<file path="src/rtl/alu_ctrl_pkg.sv">
// Shared definitions for the arbitrated ALU block: FSM states, opcode map and datapath width.
package alu_ctrl_pkg;

  localparam int unsigned DATA_W = 16;

  typedef enum logic [1:0] {
    IDLE = 2'd0,
    EXEC = 2'd1,
    RESP = 2'd2
  } state_e;

  localparam logic [3:0] OP_ADD = 4'b0000;
  localparam logic [3:0] OP_SUB = 4'b0001;
  localparam logic [3:0] OP_AND = 4'b0010;
  localparam logic [3:0] OP_OR  = 4'b0011;
  localparam logic [3:0] OP_XOR = 4'b0100;
  localparam logic [3:0] OP_NOT = 4'b0101;
  localparam logic [3:0] OP_SHL = 4'b0110;
  localparam logic [3:0] OP_SHR = 4'b0111;

endpackage

</file>
<file path="src/rtl/alu_arbiter_alu.sv">
// Combinational 16-bit ALU. Shift amount is num_2_i[3:0]; opcodes with bit 3 set
// return zero and flag err_o.
module alu_arbiter_alu
  import alu_ctrl_pkg::*;
(
  input  logic [DATA_W-1:0] num_1_i,
  input  logic [DATA_W-1:0] num_2_i,
  input  logic [3:0]        opcode_i,
  output logic [DATA_W-1:0] result_o,
  output logic              carry_o,
  output logic              zero_o,
  output logic              err_o
);

  logic [DATA_W:0] sum;
  logic [DATA_W:0] diff;

  assign sum  = {1'b0, num_1_i} + {1'b0, num_2_i};
  assign diff = {1'b0, num_1_i} - {1'b0, num_2_i};

  always_comb begin
    result_o = '0;
    carry_o  = 1'b0;
    case (opcode_i)
      OP_ADD: {carry_o, result_o} = sum;
      OP_SUB: {carry_o, result_o} = diff;
      OP_AND: result_o = num_1_i & num_2_i;
      OP_OR:  result_o = num_1_i | num_2_i;
      OP_XOR: result_o = num_1_i ^ num_2_i;
      OP_NOT: result_o = ~num_1_i;
      OP_SHL: result_o = num_1_i << num_2_i[3:0];
      OP_SHR: result_o = num_1_i >> num_2_i[3:0];
      default: begin
        result_o = '0;
        carry_o  = 1'b0;
      end
    endcase
  end

  assign zero_o = (result_o == '0);
  assign err_o  = opcode_i[3];

endmodule

</file>
<file path="src/rtl/alu_arbiter.sv">
// Two-requester round-robin front end for a single shared ALU: grant in IDLE,
// evaluate for one cycle in EXEC, hold the response in RESP until accepted.
module alu_arbiter
  import alu_ctrl_pkg::*;
#(
  parameter logic RR_START = 1'b0
) (
  input  logic              clk,
  input  logic              rst,
  input  logic [1:0]        req_valid,
  output logic [1:0]        req_ready,
  input  logic [DATA_W-1:0] req0_num_1,
  input  logic [DATA_W-1:0] req0_num_2,
  input  logic [3:0]        req0_opcode,
  input  logic [DATA_W-1:0] req1_num_1,
  input  logic [DATA_W-1:0] req1_num_2,
  input  logic [3:0]        req1_opcode,
  output logic              resp_valid,
  input  logic              resp_ready,
  output logic              resp_id,
  output logic [DATA_W-1:0] resp_result,
  output logic              resp_zero,
  output logic              resp_carry,
  output logic              resp_err,
  output logic              busy
);

  state_e            state_q, state_d;
  logic              ptr_q, ptr_d;
  logic              grant_id;
  logic              hs;

  logic [DATA_W-1:0] a_q, b_q;
  logic [3:0]        op_q;
  logic              id_q;

  logic [DATA_W-1:0] res_q;
  logic              zero_q, carry_q, err_q, rid_q;

  logic [DATA_W-1:0] alu_res;
  logic              alu_carry, alu_zero, alu_err;

  // Pointer only breaks ties; a lone requester always wins.
  assign grant_id = (&req_valid) ? ptr_q : req_valid[1];

  always_comb begin
    state_d   = state_q;
    ptr_d     = ptr_q;
    req_ready = '0;
    hs        = 1'b0;
    case (state_q)
      IDLE: begin
        if (!rst && (|req_valid)) begin
          req_ready = grant_id ? 2'b10 : 2'b01;
          hs        = 1'b1;
          ptr_d     = ~grant_id;
          state_d   = EXEC;
        end
      end
      EXEC:    state_d = RESP;
      RESP:    if (resp_ready) state_d = IDLE;
      default: state_d = IDLE;
    endcase
  end

  always_ff @(posedge clk) begin
    if (rst) begin
      state_q <= IDLE;
      ptr_q   <= RR_START;
      a_q     <= '0;
      b_q     <= '0;
      op_q    <= '0;
      id_q    <= 1'b0;
      res_q   <= '0;
      zero_q  <= 1'b0;
      carry_q <= 1'b0;
      err_q   <= 1'b0;
      rid_q   <= 1'b0;
    end else begin
      state_q <= state_d;
      ptr_q   <= ptr_d;
      if (hs) begin
        id_q <= grant_id;
        a_q  <= grant_id ? req1_num_1  : req0_num_1;
        b_q  <= grant_id ? req1_num_2  : req0_num_2;
        op_q <= grant_id ? req1_opcode : req0_opcode;
      end
      if (state_q == EXEC) begin
        res_q   <= alu_res;
        zero_q  <= alu_zero;
        // ALU reports borrow on SUB; only the adder carry is architecturally visible.
        carry_q <= alu_carry & (op_q == OP_ADD);
        err_q   <= alu_err;
        rid_q   <= id_q;
      end
    end
  end

  alu_arbiter_alu u_alu (
    .num_1_i  (a_q),
    .num_2_i  (b_q),
    .opcode_i (op_q),
    .result_o (alu_res),
    .carry_o  (alu_carry),
    .zero_o   (alu_zero),
    .err_o    (alu_err)
  );

  assign resp_valid  = (state_q == RESP);
  assign busy        = (state_q != IDLE);
  assign resp_id     = rid_q;
  assign resp_result = res_q;
  assign resp_zero   = zero_q;
  assign resp_carry  = carry_q;
  assign resp_err    = err_q;

endmodule

</file>
<file path="config.mk">
export PLATFORM = ihp-sg13g2
export DESIGN_NAME = alu_arbiter
export DESIGN_NICKNAME = d
export VERILOG_FILES = /design/src/rtl/alu_ctrl_pkg.sv /design/src/rtl/alu_arbiter_alu.sv /design/src/rtl/alu_arbiter.sv
export SDC_FILE = /design/constraint.sdc
export NUM_CORES = 1
export LEC_CHECK = 0
export ABC_AREA = 0
export BUFFER_PORTS_ARGS = -buffer_cell sg13g2_buf_2
export CAP_MARGIN = 10
export CORE_UTILIZATION = 60
export DETAILED_ROUTE_END_ITERATION = 8
export GPL_TIMING_DRIVEN = 0
export PLACE_DENSITY = 0.82
export REMOVE_ABC_BUFFERS = 1
export SETUP_SLACK_MARGIN = 0.15
export SKIP_LAST_GASP = 1
export SYNTH_ARGS = -nofsm -noshare
export SYNTH_HDL_FRONTEND = slang
export SYNTH_SLANG_ARGS = --single-unit
export TNS_END_PERCENT = 1
</file>
<file path="constraint.sdc">
create_clock -name clk -period 3.6 [get_ports clk]
set_clock_uncertainty 0.1 [all_clocks]
set_input_delay 0.36 -clock clk [delete_from_list [all_inputs] [get_ports clk]]
set_output_delay 0.36 -clock clk [all_outputs]
set_load 0.005 [all_outputs]
</file>
Yosys cells after proc, flatten, opt, wreduce, memory -nomap -nowiden
Cells that the tools add are included.
{ "op_classes": {"n_mux": 14, "bitwise_logic": 6, "add_sub_neg": 2, "eq_ne": 11, "shifts": 2, "n_reduce_logical": 10} }
{ "ops": {"columns": ["op", "count"], "rows": [
  ["case mux 16 bit (8 select lines)", 1],
  ["2-to-1 mux 16 bit", 2],
  ["adder 16 x 16 -> 17 bit", 1],
  ["subtractor 16 x 16 -> 17 bit", 1],
  ["bitwise AND 16 bit", 1],
  ["== test 4 x 3 -> 1 bit, second input constant", 4],
  ["zero test 16 bit", 1],
  ["NOT 16 bit", 1],
  ["bitwise OR 16 bit", 1],
  ["left shift 16 x 4 -> 16 bit", 1],
  [">> shifter 16 x 4 -> 16 bit", 1],
  ["XOR 16 bit", 1],
  ["2-to-1 mux 2 bit", 5],
  ["== test 4 x 2 -> 1 bit, second input constant", 2],
  ["case mux 2 bit (3 select lines)", 1],
  ["AND reduction 2 bit", 3],
  ["== test 4 x 1 -> 1 bit, second input constant", 1],
  ["zero test 4 bit", 1],
  ["2-to-1 mux 4 bit", 1],
  ["2-to-1 mux 1 bit", 3],
  ["== test 2 x 1 -> 1 bit, second input constant", 1],
  ["== test 2 bit, second input constant", 1],
  ["zero test 2 bit", 1],
  ["inequality test 2 x 1 -> 1 bit, second input constant", 1],
  ["8 further kinds", 8]
]} }
{ "word_totals": {"inputBits": 77, "register_bits": 60, "elab_cells": 56, "out_inout_bits": 24} }

Logic depth before layout (Yosys ltp)
Gate-level depths: netlist of run 1.
{ "depth": {"ltp_word": 5, "depth_mapped": 15} }

Modules after synthesis
Synthesis of run 1 repeated with hierarchy kept, for this count alone.
{ "hier_totals": {"cells_unflattened": 994, "area_unflattened_um2": 12888.8} }
{ "modules_own_cells": {"columns": ["module", "cells_each", "instances", "area_per_inst_um2"], "rows": [
  ["alu_arbiter_alu", 626, 1, 6855.9],
  ["alu_arbiter", 368, 1, 6032.9]
]} }

Worst setup path before layout of run 1
Ideal clock, no wire load.
{ "synth_timing": {"path_kind": "register to register", "from": "register b_q[1]", "to": "register zero_q, in the netlist resp_zero", "setup_slack_ns": 1.392, "stages_incl_launch_ff": 15, "required_time_ns": 3.383, "setup_ns": 0.117, "n_path_buf": 2, "t_arrival_ns": 1.991, "path_cell_list": "dfrbpq_1 -> buf_16 -> nand2b_2 -> a21oi_2 -> a21oi_2 -> nor4_2 -> nor4_1 -> nor4_2 -> nand4_1 -> nand3_1 -> buf_2 -> mux2_1 -> a221oi_1 -> and4_1 -> a21o_1"} }
{ "synth_between": {"elab_chain_cells": 3, "word_cells_on_any_way": 9, "classes_between": "add/sub: 2; shift: 2; mux: 1; bitwise: 3; reduce/logical: 1"} }
{ "synth_lines": {"columns": ["element", "line", "rtl"], "rows": [
  ["start: declaration", "alu_arbiter.sv:33", "logic [DATA_W-1:0] a_q, b_q;"],
  ["start signal: assignment", "alu_arbiter.sv:85", "b_q <= grant_id ? req1_num_2 : req0_num_2;"],
  ["subtractor 16 x 16 -> 17 bit (tied with other cells)", "alu_arbiter_alu.sv:19", "assign diff = {1'b0, num_1_i} - {1'b0, num_2_i};"],
  ["case mux 16 bit (8 select lines) *", "alu_arbiter_alu.sv:24", "case (opcode_i)"],
  ["zero test 16 bit *", "alu_arbiter_alu.sv:40", "assign zero_o = (result_o == '0);"],
  ["end signal: assignment", "alu_arbiter.sv:90", "zero_q <= alu_zero;"],
  ["end: declaration", "alu_arbiter.sv:38", "logic zero_q, carry_q, err_q, rid_q;"]
]} }
Every way passes the cells marked *; elsewhere a longest branch is shown, timed or not.
A chain may end at the register's enable or synchronous reset.

Worst setup path after layout of run 1
{ "layout_timing": {"from": "register op_q[2]", "to": "register zero_q, in the netlist resp_zero"} }
{ "layout_between": {"elab_chain_cells": 3, "word_cells_on_any_way": 10, "classes_between": "eq/ne: 7; mux: 1; reduce/logical: 2"} }
{ "layout_lines": {"columns": ["element", "line", "rtl"], "rows": [
  ["start: declaration", "alu_arbiter.sv:34", "logic [3:0] op_q;"],
  ["start signal: assignment", "alu_arbiter.sv:86", "op_q <= grant_id ? req1_opcode : req0_opcode;"],
  ["== test 4 x 3 -> 1 bit (tied with other cells)", "alu_arbiter_alu.sv:24", null],
  ["case mux 16 bit (8 select lines) *", "alu_arbiter_alu.sv:24", null],
  ["zero test 16 bit *", "alu_arbiter_alu.sv:40", null]
]} }
Marks and branches as above.

==> impl_metrics.ini, run 1 <==
[status]
outcome = complete, but fails checks
failed_checks = fanout limit

[critical_path]
ff2ff_path_depth = 18
data_arrival_time_at_the_worst_slack_endpoint_ns = 3.26
timing.setup.critical_path_class = register to register
critical_path.startpoint_type = register
worstReg2RegStart = op_q[2]
endpoint_of_the_lowest_slack_register_to_register_path = resp_zero
cp_capture_point = resp_zero
flop_to_flop_setup_slack_ns = 0.42
setup.worst_path.start = op_q[2]
worstPathMaxFanout = 8
crit_path_end_kind = register
cp_data_required_time_ns = 3.67

[sta]
setup_violations = 0
fanout_violations = 1
timing.max_slew.rel_slack_pct = 79.77
timing_max_transition_violations_final = 0
rsz0062_at_grt = false
min_period_ns = 3.184
peak_freq_mhz = 314.0
finalSetupTns_ns = 0
worstMarginPinSlew_ns = 0.5072
post-route-worst-setup-slack_ns = 0.4155
final_min_period_over_clock_period_pct = 88.46
finalHoldViolations = 0

[grt]
first_global_vias = 7521
gr-total-overflow = 0
global_route.usage.total_pct = 13.34
pin_count_of_the_biggest_net_entering_global_routing = 17
antenna_found_initial = 0
grt_pass1_wl_mm = 51.07

[power]
leakage_nw = 470.1
power.density_cell_area_mw_per_mm2 = 207.4
largest_vdd_supply_drop_mv = 3.978

[synth]
postSynthRegisterBits = 60
syn_area_per_cell_sq_um = 13.24
cell_area_after_synthesis_sq_mm = 0.01267
ys_types = 41
synth_seq_area_share_pct = 23.20
synth_cells = 957
synthesis.yosys.warnings = 1

[layout]
post_layout_nonfiller_instances = 1169
layout.cell_area.non_filler_sq_mm = 0.01456
final_nets = 1244
diodes = 0
drive_above_1_share_pct = 11.63
layout-area-overhead-vs-synth_pct = 14.94

[drt]
vias = 7744
drt_first_iter_violations = 809
drt-vias-per-instance = 6.624
postRouteWirelength_mm = 32.18
post-route-drc-count = 0
route.antenna.remaining_nets = 0
detail_route.first_pass.iterations = 5
wl_per_cell_microns = 27.53

[placed_design]
place_area_sq_mm = 0.01379
dp.cells = 1148
place.gp.congestion = 0.5189
placement_setup_slack_ns = 0.3911
dpl.hpwl_mm = 25.92
buffer_ports.inserted = 100

[floorplanning]
pin_count = 101
core_area_sq_mm = 0.02082
effective_utilization_at_floorplan_pct = 60.85
tap_cells = 0
dieArea_sq_mm = 0.03251
fp-row-count = 38
fp.dieW_microns = 180.3
die_height_microns = 180.3

[clock_network]
cts.htree.levels = 4
clock_network_latency_to_the_later_pin_of_the_worst_skew_pair_ns = 0.30
tritoncts = built
clk_root_buffer_cell = buf_8
cts_buffer_depth = 2
cts_sinks = 60
clkTransAtPathRegs_ns = 0.03
cts-buffers-inserted = 17
number_of_buffers_added_for_setup_after_cts = 0

[min_path]
hp-class = input pin to register

[run]
timing.max_cap.violations = 0
## kinds of logic after synthesis
| kind of cell | Yosys count | synth area share (%) |
|---|---|---|
| compound gates | 201 | 16.27 |
| xor+xnor | 20 | 2.291 |
| buf+inv | 140 | 11.19 |
| flops | 60 | 23.20 |
| mux | 98 | 17.53 |
| other cells | 1 | 0.05729 |
| simple gates | 437 | 29.46 |
## through the flow
stage	power (mW)	utilization, %	hold slack, ns
2_1_floorplan	1.753	-	0.1672
6_report	3.020	69.94	0.1836
4_1_cts	3.006	69.92	0.1675
3_5_place_dp	2.068	66.22	0.1942
3_3_place_gp	1.993	61.20	0.1853
5_1_grt	3.158	69.94	0.1673
## synthesized netlist by cell type, drive strengths merged
cell type	instances	area share, %
nor3	67	4.8
a21oi	68	5.0
nand3	29	2.1
xor2	7	0.80
mux4	22	6.6
or3	2	0.20
nand2	70	4.0
a221oi	24	2.7
nand2b	25	1.8
a21o	12	1.2
nand4	10	0.86
o21ai	67	4.8
nor2	159	9.2
dfrbpq	60	23
and2	13	0.93
inv	28	1.2
and4	3	0.34
mux2	76	11
xnor2	13	1.5
and3	3	0.30
or2	8	0.60
a22oi	30	2.6
buf	112	10
nor4	14	1.5
tiehi	1	0.057
nand3b	5	0.50
or4	3	0.34
nor2b	26	1.9
## critical path, cell delays in order (launching register included)
cell and delay (ns):
dfrbpq_1 0.16, buf_1 0.11, buf_1 0.12, buf_1 0.15, nand2b_1 0.07, buf_1 0.23
buf_2 0.21, nor2_1 0.09, buf_1 0.17, a22oi_1 0.12, a21oi_1 0.11, a221oi_1 0.13
nand3_1 0.17, nor4_1 0.18, and4_1 0.21, nand4_1 0.16, nor4_1 0.25, and4_1 0.21
a21o_1 0.11
## how the worst min path moves through the flow
| stage | start | endpoint | slack [ns] | cells past startpoint |
|---|---|---|---|---|
| 4_1_cts | resp_ready | state_q[1] | 0.17 | 3 |
| 5_1_grt | resp_ready | state_q[1] | 0.17 | 3 |
| 3_5_place_dp | resp_id | resp_id | 0.19 | 2 |
| 6_report | resp_ready | state_q[1] | 0.18 | 3 |
| 3_3_place_gp | resp_carry | resp_carry | 0.19 | 2 |
| 2_1_floorplan | id_q | resp_id | 0.17 | 2 |
## timing repair
action | in CTS | in global routing
hold buffers | 0 | 0
endpoints found under the setup margin | 0 | 1
gates resized for setup | 0 | 2
## layout by cell type (no fill, tap or decap), types with 29 or more instances in the layout
cell type	instances
o21ai_1	67
a22oi_1	30
nor2_1	157
buf_2	102
inv_1	31
dfrbpq_1	60
buf_1	142
nand2_1	69
nand3_1	29
nor3_1	67
a21oi_1	66
tiehi	60
mux2_1	74
## where the power goes
| group | internal (mW) | switching [mW] |
|---|---|---|
| Sequential | 0.992 | 0.0287 |
| Combinational | 0.449 | 0.627 |
| Clock | 0.667 | 0.256 |
## metal layers
metal	global-route usage [%]	vias to the layer above	wire length [microns]	share of wire (%)
Metal1	-	3786	-	-
Metal2	33.28	3440	14860	46
Metal3	20.81	495	14130	44
Metal4	0.7820	23	3023	9.4
Metal5	0	-	162	0.50
## area by class of cell
type	count	area, sq um
fillers	1072	6260
inverters	28	154.2
multi-input cells	756	8306
tie cells	60	435.5
repair buffers	244	1956
flip-flops and latches	60	2939
clock buffers	17	749.3
clock inverters	4	21.77
## state kept, by name, indices dropped and copies added (netlist names), 2 cells and up
name and cells:
op_q 4, a_q 16, state_q 2, b_q 16, resp_result 16
(Power assumes the default switching activity.)
==> run 2, diff against run 1 <==
Settings changed: CORE_ASPECT_RATIO set to 0.5, HOLD_SLACK_MARGIN set to 0.08.
==> run 2 against run 1 <==
Against the previous run:
- the flow still finishes with violations (fanout limit)
- register-to-register slack lost 0.06 ns
- largest power group unchanged
- sequential power is essentially flat
- clock-buffer cell count is the same
- design area grew 0.45%
- worst hold slack lost 0.0062 ns
- flip-flop and latch count is the same
- first-iteration DRC count shrank 11%
- combinational power grew 4%
- utilization grew 2.7 points
- critical path type unchanged
==> impl_metrics.ini, run 2 (same netlist as run 1, synthesis figures left out) <==
[status]
outcome = complete, but fails checks
failed_checks = fanout limit

[critical_path]
data_arrival_time_at_the_worst_slack_endpoint_ns = 3.32
critical_path.startpoint_type = register
worstPathMaxFanout = 8
crit_path_end_kind = register
cp_data_required_time_ns = 3.68
timing.setup.critical_path_class = register to register

[power]
p_sw_uw = 965.5
swShare_pct = 31.35
power.share.clock_pct = 30.3
leakage_nw = 436.6
largest_vdd_supply_drop_mv = 6.207
power.internal_mw = 2.114
power.density_cell_area_mw_per_mm2 = 210.5
sequentialPowerShare_pct = 33.3
combinationalPowerShare_pct = 36.4

[min_path]
hp-class = input pin to register

[drt]
route.antenna.remaining_nets = 0
wl_per_cell_microns = 30.08
metal2Wirelength_mm = 15.30
post-route-drc-count = 0
detail_route.first_pass.iterations = 5
routed-wl-metal4_mm = 3.510
drt_first_iter_violations = 720
postRouteWirelength_mm = 35.38
drt-vias-per-instance = 6.911
routed-wl-metal3_mm = 16.29
vias = 8127

[clock_network]
clk_root_buffer_cell = buf_8
cts_buffer_depth = 2
ctsHoldBuffers = 0
cts-buffers-inserted = 17
tritoncts = built
cts_sinks = 60
cts.htree.levels = 4
clock_network_latency_to_the_later_pin_of_the_worst_skew_pair_ns = 0.30
clkTransAtPathRegs_ns = 0.03

[floorplanning]
core_area_sq_mm = 0.02014
die_height_microns = 137.8
fp-row-count = 26
pin_count = 101
tap_cells = 0
fp.dieW_microns = 240.5
effective_utilization_at_floorplan_pct = 62.90
dieArea_sq_mm = 0.03313

[layout]
layout-area-overhead-vs-synth_pct = 15.45
final_nets = 1251
diodes = 0
post_layout_nonfiller_instances = 1176
mostFrequentLayoutCell = nor2_1
post-route-util_pct = 72.62
layout_common_cells = nor2_1, buf_1, buf_2
drive_above_1_share_pct = 11.82

[placed_design]
dp.cells = 1148
buffer_ports.inserted = 100
dpl.hpwl_mm = 27.82
placement_setup_slack_ns = 0.3524
place.gp.congestion = 0.5036

[sta]
peak_freq_mhz = 308.4
fanout_violations = 1
finalHoldViolations = 0
finalSetupTns_ns = 0
rsz0062_at_grt = false
post-route-worst-setup-slack_ns = 0.3577
final_min_period_over_clock_period_pct = 90.06
setup_violations = 0
worstMarginPinSlew_ns = 0.5172
timing.max_slew.rel_slack_pct = 79.37
min_period_ns = 3.242
timing_max_transition_violations_final = 0

[grt]
antenna_found_initial = 0
pin_count_of_the_biggest_net_entering_global_routing = 17
global_route.usage.total_pct = 13.92
gr-total-overflow = 0
grt_pass1_wl_mm = 54.03
first_global_vias = 7779

[run]
timing.max_cap.violations = 0
[run 2: cell types whose count changed in the layout (fill, tap and decap cells not counted)]
cell     before  now
buf_4         0    1
buf_1       142  147
buf_2       102  103
a21oi_1      66   65
a21oi_2       2    3
[run 2: worst paths after layout]
path                            cells past startpoint              to  slack [ns]            from
worst max-delay path                               18       resp_zero        0.36          b_q[2]
worst min-delay path                                3      state_q[1]        0.18      resp_ready
worst max register to register                     18       resp_zero        0.36          b_q[2]
worst min register to register                      2  resp_result[5]        0.21  resp_result[5]
[run 2: final cells by class]
class,instances,area (sq um)
Clock buffer,17,749.3
Clock inverter,4,21.77
Fill cell,936,5516
Inverter,28,154.2
Multi-Input combinational cell,756,8312
Sequential cell,60,2939
Tie cell,60,435.5
Timing Repair Buffer,251,2016
[run 2: what timing repair did]
action                                  in CTS  in global routing
gates resized for setup                      0                  2
endpoints found under the setup margin       0                  2
setup buffers                                0                  7
[run 2: power groups by stage]
stage	clock network (mW)	registers [mW]	logic [mW]
floorplan	0	1.10	0.652
global placement	0	1.14	0.857
detailed placement	0	1.03	1.06
CTS	0.943	1.02	1.07
global route	0.976	1.03	1.19
finish	0.934	1.02	1.12
[run 2: worst max-delay path, cell delays in order, from the launching register on]
cell      delay, ns
dfrbpq_1       0.16
buf_1          0.17
buf_1          0.19
buf_1          0.18
inv_1          0.12
buf_1          0.23
nand2_2        0.09
a22oi_1        0.24
o21ai_1        0.11
buf_2          0.10
o21ai_1        0.19
a221oi_1       0.09
nand3b_1       0.14
buf_4          0.12
mux2_1         0.16
mux2_1         0.17
a221oi_1       0.25
and4_1         0.20
a21o_1         0.10
[run 2: through the flow]
step	area (sq um)	power [mW]	hold WS, ns
after floorplan	11840	1.753	0.1672
after global placement	12740	2.001	0.1841
after detailed placement	13790	2.086	0.1966
after CTS	14560	3.034	0.1484
after global routing	14630	3.199	0.1588
final	14630	3.080	0.1774
[run 2: per-layer routing]
layer / up-vias / track usage, % / part of all wire, %
Metal5: - / 0 / 0.78
Metal1: 3791 / - / -
Metal2: 3646 / 32.33 / 43
Metal4: 39 / 1.112 / 9.9
Metal3: 651 / 23.29 / 46
